### src/rtl/fpga20_pkg.sv
// Shared constants for the Z180 bus interface: divider defaults and I/O addresses.
// Pure declarations, no logic; no latency or backpressure.
package fpga20_pkg;

    typedef logic [15:0] io_addr_t;

    localparam int PHI_DIV_DEF = 23;
    localparam int CLK_DIV_DEF = 24;

    localparam io_addr_t ADDR_STATUS   = 16'h0100;
    localparam io_addr_t ADDR_SPI_DATA = 16'h0104;
    localparam io_addr_t ADDR_SPI_DUAL = 16'h0105;

endpackage

### src/rtl/bus_sync_frontend_sync2.sv
// Two-flop synchroniser with async active-high reset to 0.
// Latency 2 clk_i cycles; no backpressure.
module sync2 (
    input  logic clk_i,
    input  logic rst_i,
    input  logic d_i,
    output logic q_o
);

    logic meta_q;
    logic sync_q;

    always_ff @(posedge clk_i or posedge rst_i) begin
        if (rst_i) begin
            meta_q <= 1'b0;
            sync_q <= 1'b0;
        end else begin
            meta_q <= d_i;
            sync_q <= meta_q;
        end
    end

    assign q_o = sync_q;

endmodule

### src/rtl/bus_sync_frontend.sv
// CLK1-domain front end: synchronised CPU strobes and PHI, PHI rising-edge strobe, LED blinkers.
// Strobes 2 cycles, phi_edge 3 cycles after a sampled PHI rise; no backpressure.
module bus_sync_frontend
    import fpga20_pkg::*;
#(
    parameter int PHI_DIV = PHI_DIV_DEF,
    parameter int CLK_DIV = CLK_DIV_DEF
) (
    input  logic CLK1,
    input  logic RST,
    input  logic PHI,
    input  logic IORQ,
    input  logic RD,
    input  logic WR,
    output logic io_read,
    output logic io_write,
    output logic phi_read,
    output logic phi_edge,
    output logic blink1,
    output logic blink2
);

    logic rd_req;
    logic wr_req;

    assign rd_req = ~IORQ & ~RD;
    assign wr_req = ~IORQ & ~WR;

    sync2 u_sync_rd  (.clk_i(CLK1), .rst_i(RST), .d_i(rd_req), .q_o(io_read));
    sync2 u_sync_wr  (.clk_i(CLK1), .rst_i(RST), .d_i(wr_req), .q_o(io_write));
    sync2 u_sync_phi (.clk_i(CLK1), .rst_i(RST), .d_i(PHI),    .q_o(phi_read));

    logic               prev_q,     prev_d;
    logic               edge_q,     edge_d;
    logic [1:0]         warm_q,     warm_d;
    logic [PHI_DIV-1:0] cnt1_q,     cnt1_d;
    logic               blink1_q,   blink1_d;
    logic [CLK_DIV-1:0] cnt2_q,     cnt2_d;
    logic               blink2_q,   blink2_d;

    // prev is frozen while the PHI synchroniser refills after reset, so a PHI
    // already high at release is not mistaken for a rise.
    always_comb begin
        warm_d   = {warm_q[0], 1'b1};
        prev_d   = warm_q[1] ? phi_read : prev_q;
        edge_d   = phi_read & ~prev_q;
        cnt1_d   = cnt1_q + PHI_DIV'(edge_q);
        blink1_d = blink1_q ^ (edge_q & (&cnt1_q));
        cnt2_d   = cnt2_q + CLK_DIV'(1);
        blink2_d = blink2_q ^ (&cnt2_q);
    end

    always_ff @(posedge CLK1 or posedge RST) begin
        if (RST) begin
            warm_q   <= 2'b00;
            prev_q   <= 1'b1;
            edge_q   <= 1'b0;
            cnt1_q   <= '0;
            blink1_q <= 1'b0;
            cnt2_q   <= '0;
            blink2_q <= 1'b1;
        end else begin
            warm_q   <= warm_d;
            prev_q   <= prev_d;
            edge_q   <= edge_d;
            cnt1_q   <= cnt1_d;
            blink1_q <= blink1_d;
            cnt2_q   <= cnt2_d;
            blink2_q <= blink2_d;
        end
    end

    assign phi_edge = edge_q;
    assign blink1   = blink1_q;
    assign blink2   = blink2_q;

endmodule

### config.mk
export PLATFORM = asap7
export DESIGN_NAME = bus_sync_frontend
export DESIGN_NICKNAME = d
export VERILOG_FILES = /design/src/rtl/fpga20_pkg.sv /design/src/rtl/bus_sync_frontend_sync2.sv /design/src/rtl/bus_sync_frontend.sv
export SDC_FILE = /design/constraint.sdc
export NUM_CORES = 1
export LEC_CHECK = 0
export ABC_AREA = 0
export BUFFER_PORTS_ARGS = -buffer_cell BUFx3_ASAP7_75t_R
export CORE_UTILIZATION = 60
export CORNER = BC
export DETAILED_ROUTE_END_ITERATION = 10
export GPL_TIMING_DRIVEN = 0
export MAX_ROUTING_LAYER = M5
export PLACE_DENSITY = 0.78
export SLEW_MARGIN = 25
export SYNTH_ARGS = -nofsm -noshare
export SYNTH_HDL_FRONTEND = slang
export SYNTH_SLANG_ARGS = --single-unit
export TNS_END_PERCENT = 30
### constraint.sdc
# times in ps, capacitances in fF
create_clock -name CLK1 -period 240 [get_ports CLK1]
set_input_delay 36 -clock CLK1 [delete_from_list [all_inputs] [get_ports CLK1]]
set_output_delay 36 -clock CLK1 [all_outputs]
set_load 5 [all_outputs]
==> results of run 1 <==
[worst max-delay path by stage]
stage | start | to | cells past startpoint
detailed placement | cnt1_q[0] | cnt1_q[22] | 6
global route | phi_edge | cnt1_q[22] | 6
global placement | RST | prev_q | 2
finish | phi_edge | cnt1_q[22] | 6
floorplan | phi_edge | cnt1_q[22] | 6
CTS | cnt1_q[0] | cnt1_q[22] | 6
[Yosys cell counts, types with 2 or more instances]
master	count	share of area
OA21x2	2	0.0056
OR4x1	11	0.031
OR3x1	19	0.046
XNOR2x2	4	0.018
XOR2x2	25	0.11
DFFASRHQNx1	59	0.62
OR3x4	3	0.011
AOI21x1	6	0.019
XNOR2x1	2	0.0096
OR3x2	3	0.0084
OAI21x1	10	0.032
AND2x2	11	0.027
INVx1	15	0.018
OR2x2	5	0.012
OR5x1	2	0.0064
NOR2x1	7	0.017
[power groups by stage]
stage | logic, uW | registers, uW | clock network, uW
6_report | 74.4 | 283 | 251
5_1_grt | 78.2 | 284 | 264
4_1_cts | 64.4 | 286 | 254
3_5_place_dp | 62.2 | 293 | 0
3_3_place_gp | 59.0 | 293 | 0
2_1_floorplan | 52.4 | 290 | 0
[stage by stage]
| stage | std cells | power [uW] | hold slack (ps) |
|---|---|---|---|
| 3_3_place_gp | 315 | 352 | 30.9 |
| 5_1_grt | 339 | 627 | 6.07 |
| 6_report | 339 | 608 | 8.31 |
| 3_5_place_dp | 316 | 355 | 31.2 |
| 2_1_floorplan | 248 | 342 | 26.0 |
| 4_1_cts | 336 | 604 | 5.91 |
[cell usage in the layout, fill, tap and decap left out]
cell	synthesis	routed
INVx4	0	1
INVx1	15	14
BUFx3	1	15
OR4x2	1	1
NAND2x1	1	1
BUFx6f	1	1
BUFx2	0	15
OR3x1	19	18
OR2x2	5	5
OR5x1	2	2
BUFx8	0	4
XNOR2x1	2	2
AOI21x1	6	6
OAI21x1	10	10
BUFx16f	0	1
XOR2x2	25	25
TIEHIx1	1	60
DFFASRHQNx1	59	59
XNOR2x2	4	4
OR3x2	3	4
NOR2x1	7	7
AND2x2	11	11
INVx2	0	1
OR3x4	3	3
OR4x1	11	11
OA21x2	2	2
[area by class of cell]
cell class              instances  area, um^2  share of cell area
multi-input cells             112        13.0               0.296
flip-flops and latches         59        22.4               0.509
tie cells                      60        2.62              0.0597
clock inverters                 1      0.0875             0.00199
clock buffers                  13        1.36              0.0308
inverters                      15       0.671              0.0153
plain buffers                   2       0.233             0.00531
repair buffers                 21        1.98              0.0451
well taps                      56        1.63              0.0371
[layer usage]
metal	vias to the layer above	GRT usage	wire, um
M1	742	-	-
M2	1096	0.130	166
M3	74	0.128	235
M4	19	0.0197	21
M5	0	0.0310	14
M6	0	-	0
M7	-	-	0
[cells by family after synthesis]
kind of cell           after synthesis
AO/OA/AOI/OAI                       18
XOR/XNOR                            31
buffers and inverters               17
flip-flops                          59
other                                1
AND/OR/NAND/NOR                     63
[sequential cells by signal (all words and copies together) (netlist names)]
| signal | count |
|---|---|
| prev_q | 1 |
| u_sync_phi.q_o | 1 |
| warm_q | 2 |
| phi_edge | 1 |
| cnt2_q | 24 |
| u_sync_rd.q_o | 1 |
| cnt1_q | 23 |
| blink2 | 1 |
| u_sync_rd.meta_q | 1 |
| u_sync_wr.meta_q | 1 |
| u_sync_wr.q_o | 1 |
| blink1 | 1 |
| u_sync_phi.meta_q | 1 |
[repair_timing]
action / 4_1_cts / 5_1_grt
resized for setup: 0 / 1
endpoints found under the hold margin: 3 / 0
setup buffers: 0 / 3
endpoints found under the setup margin: 0 / 2
hold buffers: 6 / 0
[worst reg2reg max path, delay by kind of cell, from the launching register on]
kind,cells,stage delay (ps)
xor gates and xnor gates,1,25
buffers and inverters,1,17
DFF,1,57
and+or+nand+nor,4,126
==> results.ini, run 1 <==
[job]
cap_violations=0

[clocking]
clock_latency_ps=43
root_buffer=BUFx2
cts.sink_count=59
cts.htree.levels=3
cts_buffers=9
cts_tree=built
cts.path.max_buffers=2
path_clk_slew_ps=20

[setup_path]
worst-path-buf-inv=1
timing.rr.start=phi_edge
criticalPathCategory=reg2reg
r2r_cells=6
endpoint_kind=flop
path_delay_family=simple AND/OR/NAND/NOR gates
critPathSlowestCell=DFFASRHQNx1
path_cells=OR5x1, OR3x1, BUFx6f, OR3x2, OR3x2, XOR2x2
r2r_setup_slack_ps=3
timing.rr.end=cnt1_q[22]
critPathMostFrequentCell=OR3x2
critPathArrivalTime_ps=267
worstPathMaxFanout=9
start_kind=flop
slowest_delay_ps=57
cp_data_required_time_ps=270

[finish]
syn_to_final_growth_pct=21.1
fin_area_um2=44.0
drive_gt1_frac=0.329
finalNetCount=286
utilization=0.753
n_antenna_cell=0
fillers=286

[yosys]
synth_comb_area_leader=simple AND/OR/NAND/NOR gates
synth_ff_type=DFFASRHQNx1
syn_avg_cell_area_um2=0.192
yosys_warnings=1
synth-simple-area-share=0.163
syn-instance-count=189
synthXorXnorAreaFrac=0.138
ys_async_sr_fraction=1.00
ys_seq_elements=59
yosysSeqAreaShare=0.616
syn_area_um2=36.3
synthAdderAreaFrac=0
synth_compound_area_frac=0.0570
yosys.cell_types.count=21

[placed_design]
placed_area_um2=41.8
post-dp-hpwl_um=307
dp_slack_ps=6.00
portBuffers=11
gp_congestion=0.570

[sta]
fmax_mhz=4230
slew_headroom=0.703
finalSetupTns_ps=0
rsz0062_at_grt=false
fin_crit_ps=237
max_slew.worst_pin.slew_ps=95.1
min_period_over_period=0.986
finalHoldViolations=0
setup_ws_ps=3.33
clock_skew_ps=3.28
drv_slew=0
final-setup-viol-count=0

[grt]
grt_pass1_vias=1855
grt_overflow=0
grt_pass1_wl_um=773
grt_max_degree=32
grt_usage=0.0818

[power]
p_switching_uw=179
peakVddDrop_mv=3.43
p_leak_uw=0.0197
combinationalPowerShare=0.122
seq_power_share=0.465
swShare=0.295
pwr-share-clk=0.412
p_per_area_mw_per_mm2=13800
internal-power_uw=429

[die]
ios=12
die-area_um2=95.6
row_count=28
coreArea_um2=58.4
start_util=0.622
die_h_um=9.78
die_width_um=9.78

[detailed_routing]
drtIter0Drc=33
drc=0
drtPass1Iterations=3
avgViaCountPerCell=5.70
routed_wl_um=438
ant_nets=0
wire_per_inst_um=1.29
dr_total_vias=1931

[hold_path]
min_delay_path_depth=3
hp-start=RD
hold_end=u_sync_rd.meta_q
hp-class=in2reg

[outcome]
outcome=complete, no violations

(Power assumes the default switching activity.)
==> run 2, diff against run 1 <==
--- a/config.mk
+++ b/config.mk
@@ -6,7 +6,7 @@
 export NUM_CORES = 1
 export LEC_CHECK = 0
 export ABC_AREA = 0
-export BUFFER_PORTS_ARGS = -buffer_cell BUFx3_ASAP7_75t_R
+export BUFFER_PORTS_ARGS = -buffer_cell BUFx4_ASAP7_75t_R
 export CORE_UTILIZATION = 60
 export CORNER = BC
 export DETAILED_ROUTE_END_ITERATION = 10
==> run 2 against run 1 <==
Net effect: sequential cell count is the same; fmax hardly changed; count of clock-buffer cells in the layout up 1; critical path type unchanged; critical endpoint unchanged; core utilization is 1.6 points higher; hold slack worse by 3.6 ps; total power increased by 9.8%; largest power group is now clock; highest routed layer unchanged; critical path depth did not move; sequential power hardly changed; final area grew 2.2%; sequential share of layout area is 1.1 points lower; non-clock buffer count rose by 3.
==> results.ini, run 2 (synthesis gave the netlist of run 1 again) <==
[die]
die_h_um=9.78
ios=12
start_util=0.622
die_width_um=9.78
die-area_um2=95.6
row_count=28
coreArea_um2=58.4

[power]
p_leak_uw=0.0206
fin_total_pwr_uw=668
peakVddDrop_mv=4.06
p_per_area_mw_per_mm2=14900

[hold_path]
hp-class=in2reg
min_delay_path_depth=2

[finish]
drive_gt1_frac=0.347
max_flop_register=cnt2_q
largest_reg_flops=24
most-common-layout-cells=60 x TIEHIx1, 59 x DFFASRHQNx1, 25 x XOR2x2
fillers=253
finalNonFillerCells=344
finalNetCount=289
final_common_cell=TIEHIx1
n_antenna_cell=0
reg_top3=cnt2_q: 24 flops, cnt1_q: 23 flops, warm_q: 2 flops
syn_to_final_growth_pct=23.8

[clocking]
cts_buffers=9
cts.sink_count=59
clock_latency_ps=44
root_buffer=BUFx2
cts.htree.levels=3
path_clk_slew_ps=24
cts.path.max_buffers=2
cts_tree=built

[sta]
slew_headroom=0.800
max_slew.worst_pin.slew_ps=64.0
final-setup-viol-count=0
finalHoldViolations=0
min_period_over_period=0.986
drv_slew=0
setup_ws_ps=3.33
clock_skew_ps=4.30
fin_crit_ps=237
fmax_mhz=4230

[setup_path]
criticalPathCategory=reg2reg
cp-startpoint=cnt1_q[1]
cp_data_required_time_ps=270
timing.rr.end=cnt1_q[22]
timing.rr.start=cnt1_q[1]
r2r_setup_slack_ps=3
endpoint_kind=flop
r2r_cells=6
cp-endpoint=cnt1_q[22]
start_kind=flop
worstPathMaxFanout=9
critPathArrivalTime_ps=267

[grt]
grt_overflow=0
grt_pass1_vias=1832
grt_usage=0.0815
grt_pass1_wl_um=765
grt_max_degree=25

[detailed_routing]
maxUsedRoutingLayer=M5
wl_m3_um=242
drc=0
drtIter0Drc=28
wire_per_inst_um=1.29
wl_m4_um=21
wl_m2_um=166
avgViaCountPerCell=5.61
dr_total_vias=1930
ant_nets=0
routed_wl_um=445
drtPass1Iterations=2

[placed_design]
portBuffers=11
numPlacedInstances=317
post-dp-hpwl_um=326
dp_slack_ps=6.13
gp_congestion=0.574

[outcome]
outcome=complete, no violations

[job]
cap_violations=0

==> run 2: layout make-up <==
| type | count | area, um^2 | area share |
|---|---|---|---|
| Clock buffer | 14 | 1.60 | 0.0357 |
| Inverter | 15 | 0.671 | 0.0149 |
| Tie cell | 60 | 2.62 | 0.0584 |
| Sequential cell | 59 | 22.4 | 0.498 |
| Tap cell | 56 | 1.63 | 0.0363 |
| Timing Repair Buffer | 24 | 2.60 | 0.0578 |
| Multi-Input combinational cell | 112 | 13.0 | 0.290 |
| Clock inverter | 2 | 0.160 | 0.00357 |
| Buffer | 2 | 0.233 | 0.00519 |
==> run 2: report_power, final <==
group | internal [uW] | switching, uW | total [uW]
registers | 262 | 22.0 | 284
logic | 50.7 | 34.9 | 85.6
clock network | 162 | 136 | 298
==> run 2: per-stage QoR <==
step,hold slack (ps),area [um^2],setup TNS [ps],utilization
finish,4.76,44.9,0,0.770
detailed placement,31.2,42.2,0,0.724
global placement,30.9,41.6,-1.57,0.713
CTS,3.54,44.4,0,0.760
floorplan,26.0,38.9,0,-
global route,1.38,44.9,-0.181,0.770
==> run 2: worst max-delay path, cell delays in order, from the launching register on <==
cell and delay [ps]:
DFFASRHQNx1 54, OR5x1 43, OR3x1 25, BUFx6f 16, OR3x2 30, OR3x2 27, XOR2x2 25
==> run 2: what timing repair did <==
action                                  CTS  global route
hold buffers                              5             0
endpoints found under the hold margin     3             0
gates resized for setup                   0             3
endpoints found under the setup margin    0             3
setup buffers                             0             6
==> run 2: worst min-delay path by stage <==
| stage | from | slack, ps | endpoint |
|---|---|---|---|
| floorplan | PHI | 26 | u_sync_phi.meta_q |
| global placement | u_sync_wr.meta_q | 31 | u_sync_wr.q_o |
| detailed placement | u_sync_phi.meta_q | 31 | u_sync_phi.q_o |
| CTS | PHI | 4 | u_sync_phi.meta_q |
| global route | PHI | 1 | u_sync_phi.meta_q |
| finish | PHI | 5 | u_sync_phi.meta_q |
==> run 2: per-layer routing <==
layer / GRT usage / vias up
M7: - / -
M5: 0.0367 / 0
M1: - / 750
M3: 0.123 / 63
M6: - / 0
M2: 0.130 / 1098
M4: 0.0189 / 19
==> run 3, diff against run 2 <==
--- a/config.mk
+++ b/config.mk
@@ -11,6 +11,7 @@
 export CORNER = BC
 export DETAILED_ROUTE_END_ITERATION = 10
 export GPL_TIMING_DRIVEN = 0
+export HOLD_SLACK_MARGIN = 15.0
 export MAX_ROUTING_LAYER = M5
 export PLACE_DENSITY = 0.78
 export SLEW_MARGIN = 25
==> run 3 against run 2 <==
Net effect: register-to-register slack worse by 2 ps; sequential share of layout area down 0.34 points; wire length up 3.6%; largest cell class unchanged.
==> results.ini, run 3 (synthesis gave the netlist of run 1 again) <==
[finish]
syn_to_final_growth_pct=24.6
most-common-layout-cells=60 x TIEHIx1, 59 x DFFASRHQNx1, 25 x XOR2x2
final_common_cell=TIEHIx1
fin_area_um2=45.2
n_antenna_cell=0
reg_top3=cnt2_q: 24 flops, cnt1_q: 23 flops, warm_q: 2 flops
drive_gt1_frac=0.348
finalNetCount=294
largest_reg_flops=24
max_flop_register=cnt2_q

[power]
peakVddDrop_mv=4.00
internal-power_uw=464
combinationalPowerShare=0.109
p_leak_uw=0.0208
p_per_area_mw_per_mm2=14500
pwr-share-clk=0.455
fin_total_pwr_uw=656
swShare=0.292
p_switching_uw=191
seq_power_share=0.436

[clocking]
cts.path.max_buffers=2
cts_buffers=9
cts.htree.levels=3
cts.sink_count=59
root_buffer=BUFx2
path_clk_slew_ps=23
clock_latency_ps=44
cts_tree=built

[die]
die-area_um2=95.6
start_util=0.622
die_width_um=9.78
ios=12
row_count=28
die_h_um=9.78
coreArea_um2=58.4

[placed_design]
gp_congestion=0.574
portBuffers=11
post-dp-hpwl_um=326
placed_area_um2=42.2

[detailed_routing]
avgViaCountPerCell=5.61
wire_per_inst_um=1.32
drtIter0Drc=31
routed_wl_um=461
drc=0
wl_m3_um=256
ant_nets=0
dr_total_vias=1958
drtPass1Iterations=3
wl_m4_um=20
wl_m2_um=166

[setup_path]
worst-path-buf-inv=1
r2r_cells=6
critPathSlowestCell=DFFASRHQNx1
timing.rr.start=cnt1_q[0]
path_delay_family=simple AND/OR/NAND/NOR gates
r2r_setup_slack_ps=1
cp-endpoint=cnt1_q[22]
critPathArrivalTime_ps=269
endpoint_kind=flop
criticalPathCategory=reg2reg
timing.rr.end=cnt1_q[22]
cp-startpoint=cnt1_q[0]
path_cells=OR5x1, OR3x1, BUFx6f, OR3x2, OR3x2, XOR2x2
path_depth=6
start_kind=flop
slowest_delay_ps=58
worstPathMaxFanout=9
cp_data_required_time_ps=270
critPathMostFrequentCell=OR3x2

[sta]
drv_slew=0
final-setup-viol-count=0
fmax_mhz=4190
whs_ps=18.7
rsz0062_at_grt=true
finalHoldViolations=0
fin_crit_ps=239
slew_headroom=0.794
max_slew.worst_pin.slew_ps=66.0
min_period_over_period=0.994
clock_skew_ps=4.55

[grt]
grt_pass1_vias=1868
grt_pass1_wl_um=784
grt_max_degree=25
grt_overflow=0
grt_usage=0.0841

[job]
cap_violations=0

[outcome]
outcome=complete, no violations

[hold_path]
hp-class=in2async

==> run 3: worst register-to-register path, stage delays in order, from the launching register on <==
cell and delay (ps):
DFFASRHQNx1 58, OR5x1 42, OR3x1 26, BUFx6f 16, OR3x2 30, OR3x2 28
XOR2x2 25
==> run 3: layout make-up <==
class | instances | area [um^2]
tie cells | 60 | 2.62
flip-flops and latches | 59 | 22.4
clock buffers | 14 | 1.60
repair buffers | 29 | 2.95
well taps | 56 | 1.63
multi-input cells | 112 | 13.0
clock inverters | 2 | 0.160
inverters | 15 | 0.671
fillers | 249 | 13.1
plain buffers | 2 | 0.233
==> run 3: power groups by stage <==
| stage | clock network (uW) | registers [uW] | logic [uW] |
|---|---|---|---|
| final | 299 | 286 | 71.3 |
| after CTS | 301 | 285 | 68.5 |
| after global routing | 310 | 287 | 75.0 |
| after detailed placement | 0 | 293 | 64.9 |
| after floorplan | 0 | 290 | 52.4 |
| after global placement | 0 | 293 | 59.8 |
==> run 3: through the flow <==
step	setup WS [ps]	util	std cells	setup TNS, ps
2_1_floorplan	14.7	-	248	0
3_3_place_gp	-1.57	0.713	315	-1.57
3_5_place_dp	6.13	0.724	317	0
4_1_cts	0.651	0.766	343	0
5_1_grt	-1.59	0.775	349	-1.59
6_report	1.44	0.775	349	0
==> run 3: worst min-delay path by stage <==
stage | to | start | slack (ps)
after floorplan | u_sync_phi.meta_q | PHI | 26
after global placement | u_sync_wr.q_o | u_sync_wr.meta_q | 31
after detailed placement | u_sync_phi.q_o | u_sync_phi.meta_q | 31
after CTS | u_sync_phi.meta_q | PHI | 16
after global routing | cnt2_q[18] | RST | 16
final | cnt2_q[14] | RST | 19
==> run 3: repair_timing <==
action / CTS / global route
setup buffers: 0 / 5
hold buffers: 10 / 1
endpoints found under the setup margin: 0 / 3
hold endpoints to repair: 21 / 1
resized for setup: 0 / 0
==> run 3: metal layers <==
metal  GRT usage  part of all wire
M2         0.131              0.36
M3         0.130              0.56
M4        0.0197             0.043
M5        0.0380             0.039
M6             -                 0
M7             -                 0
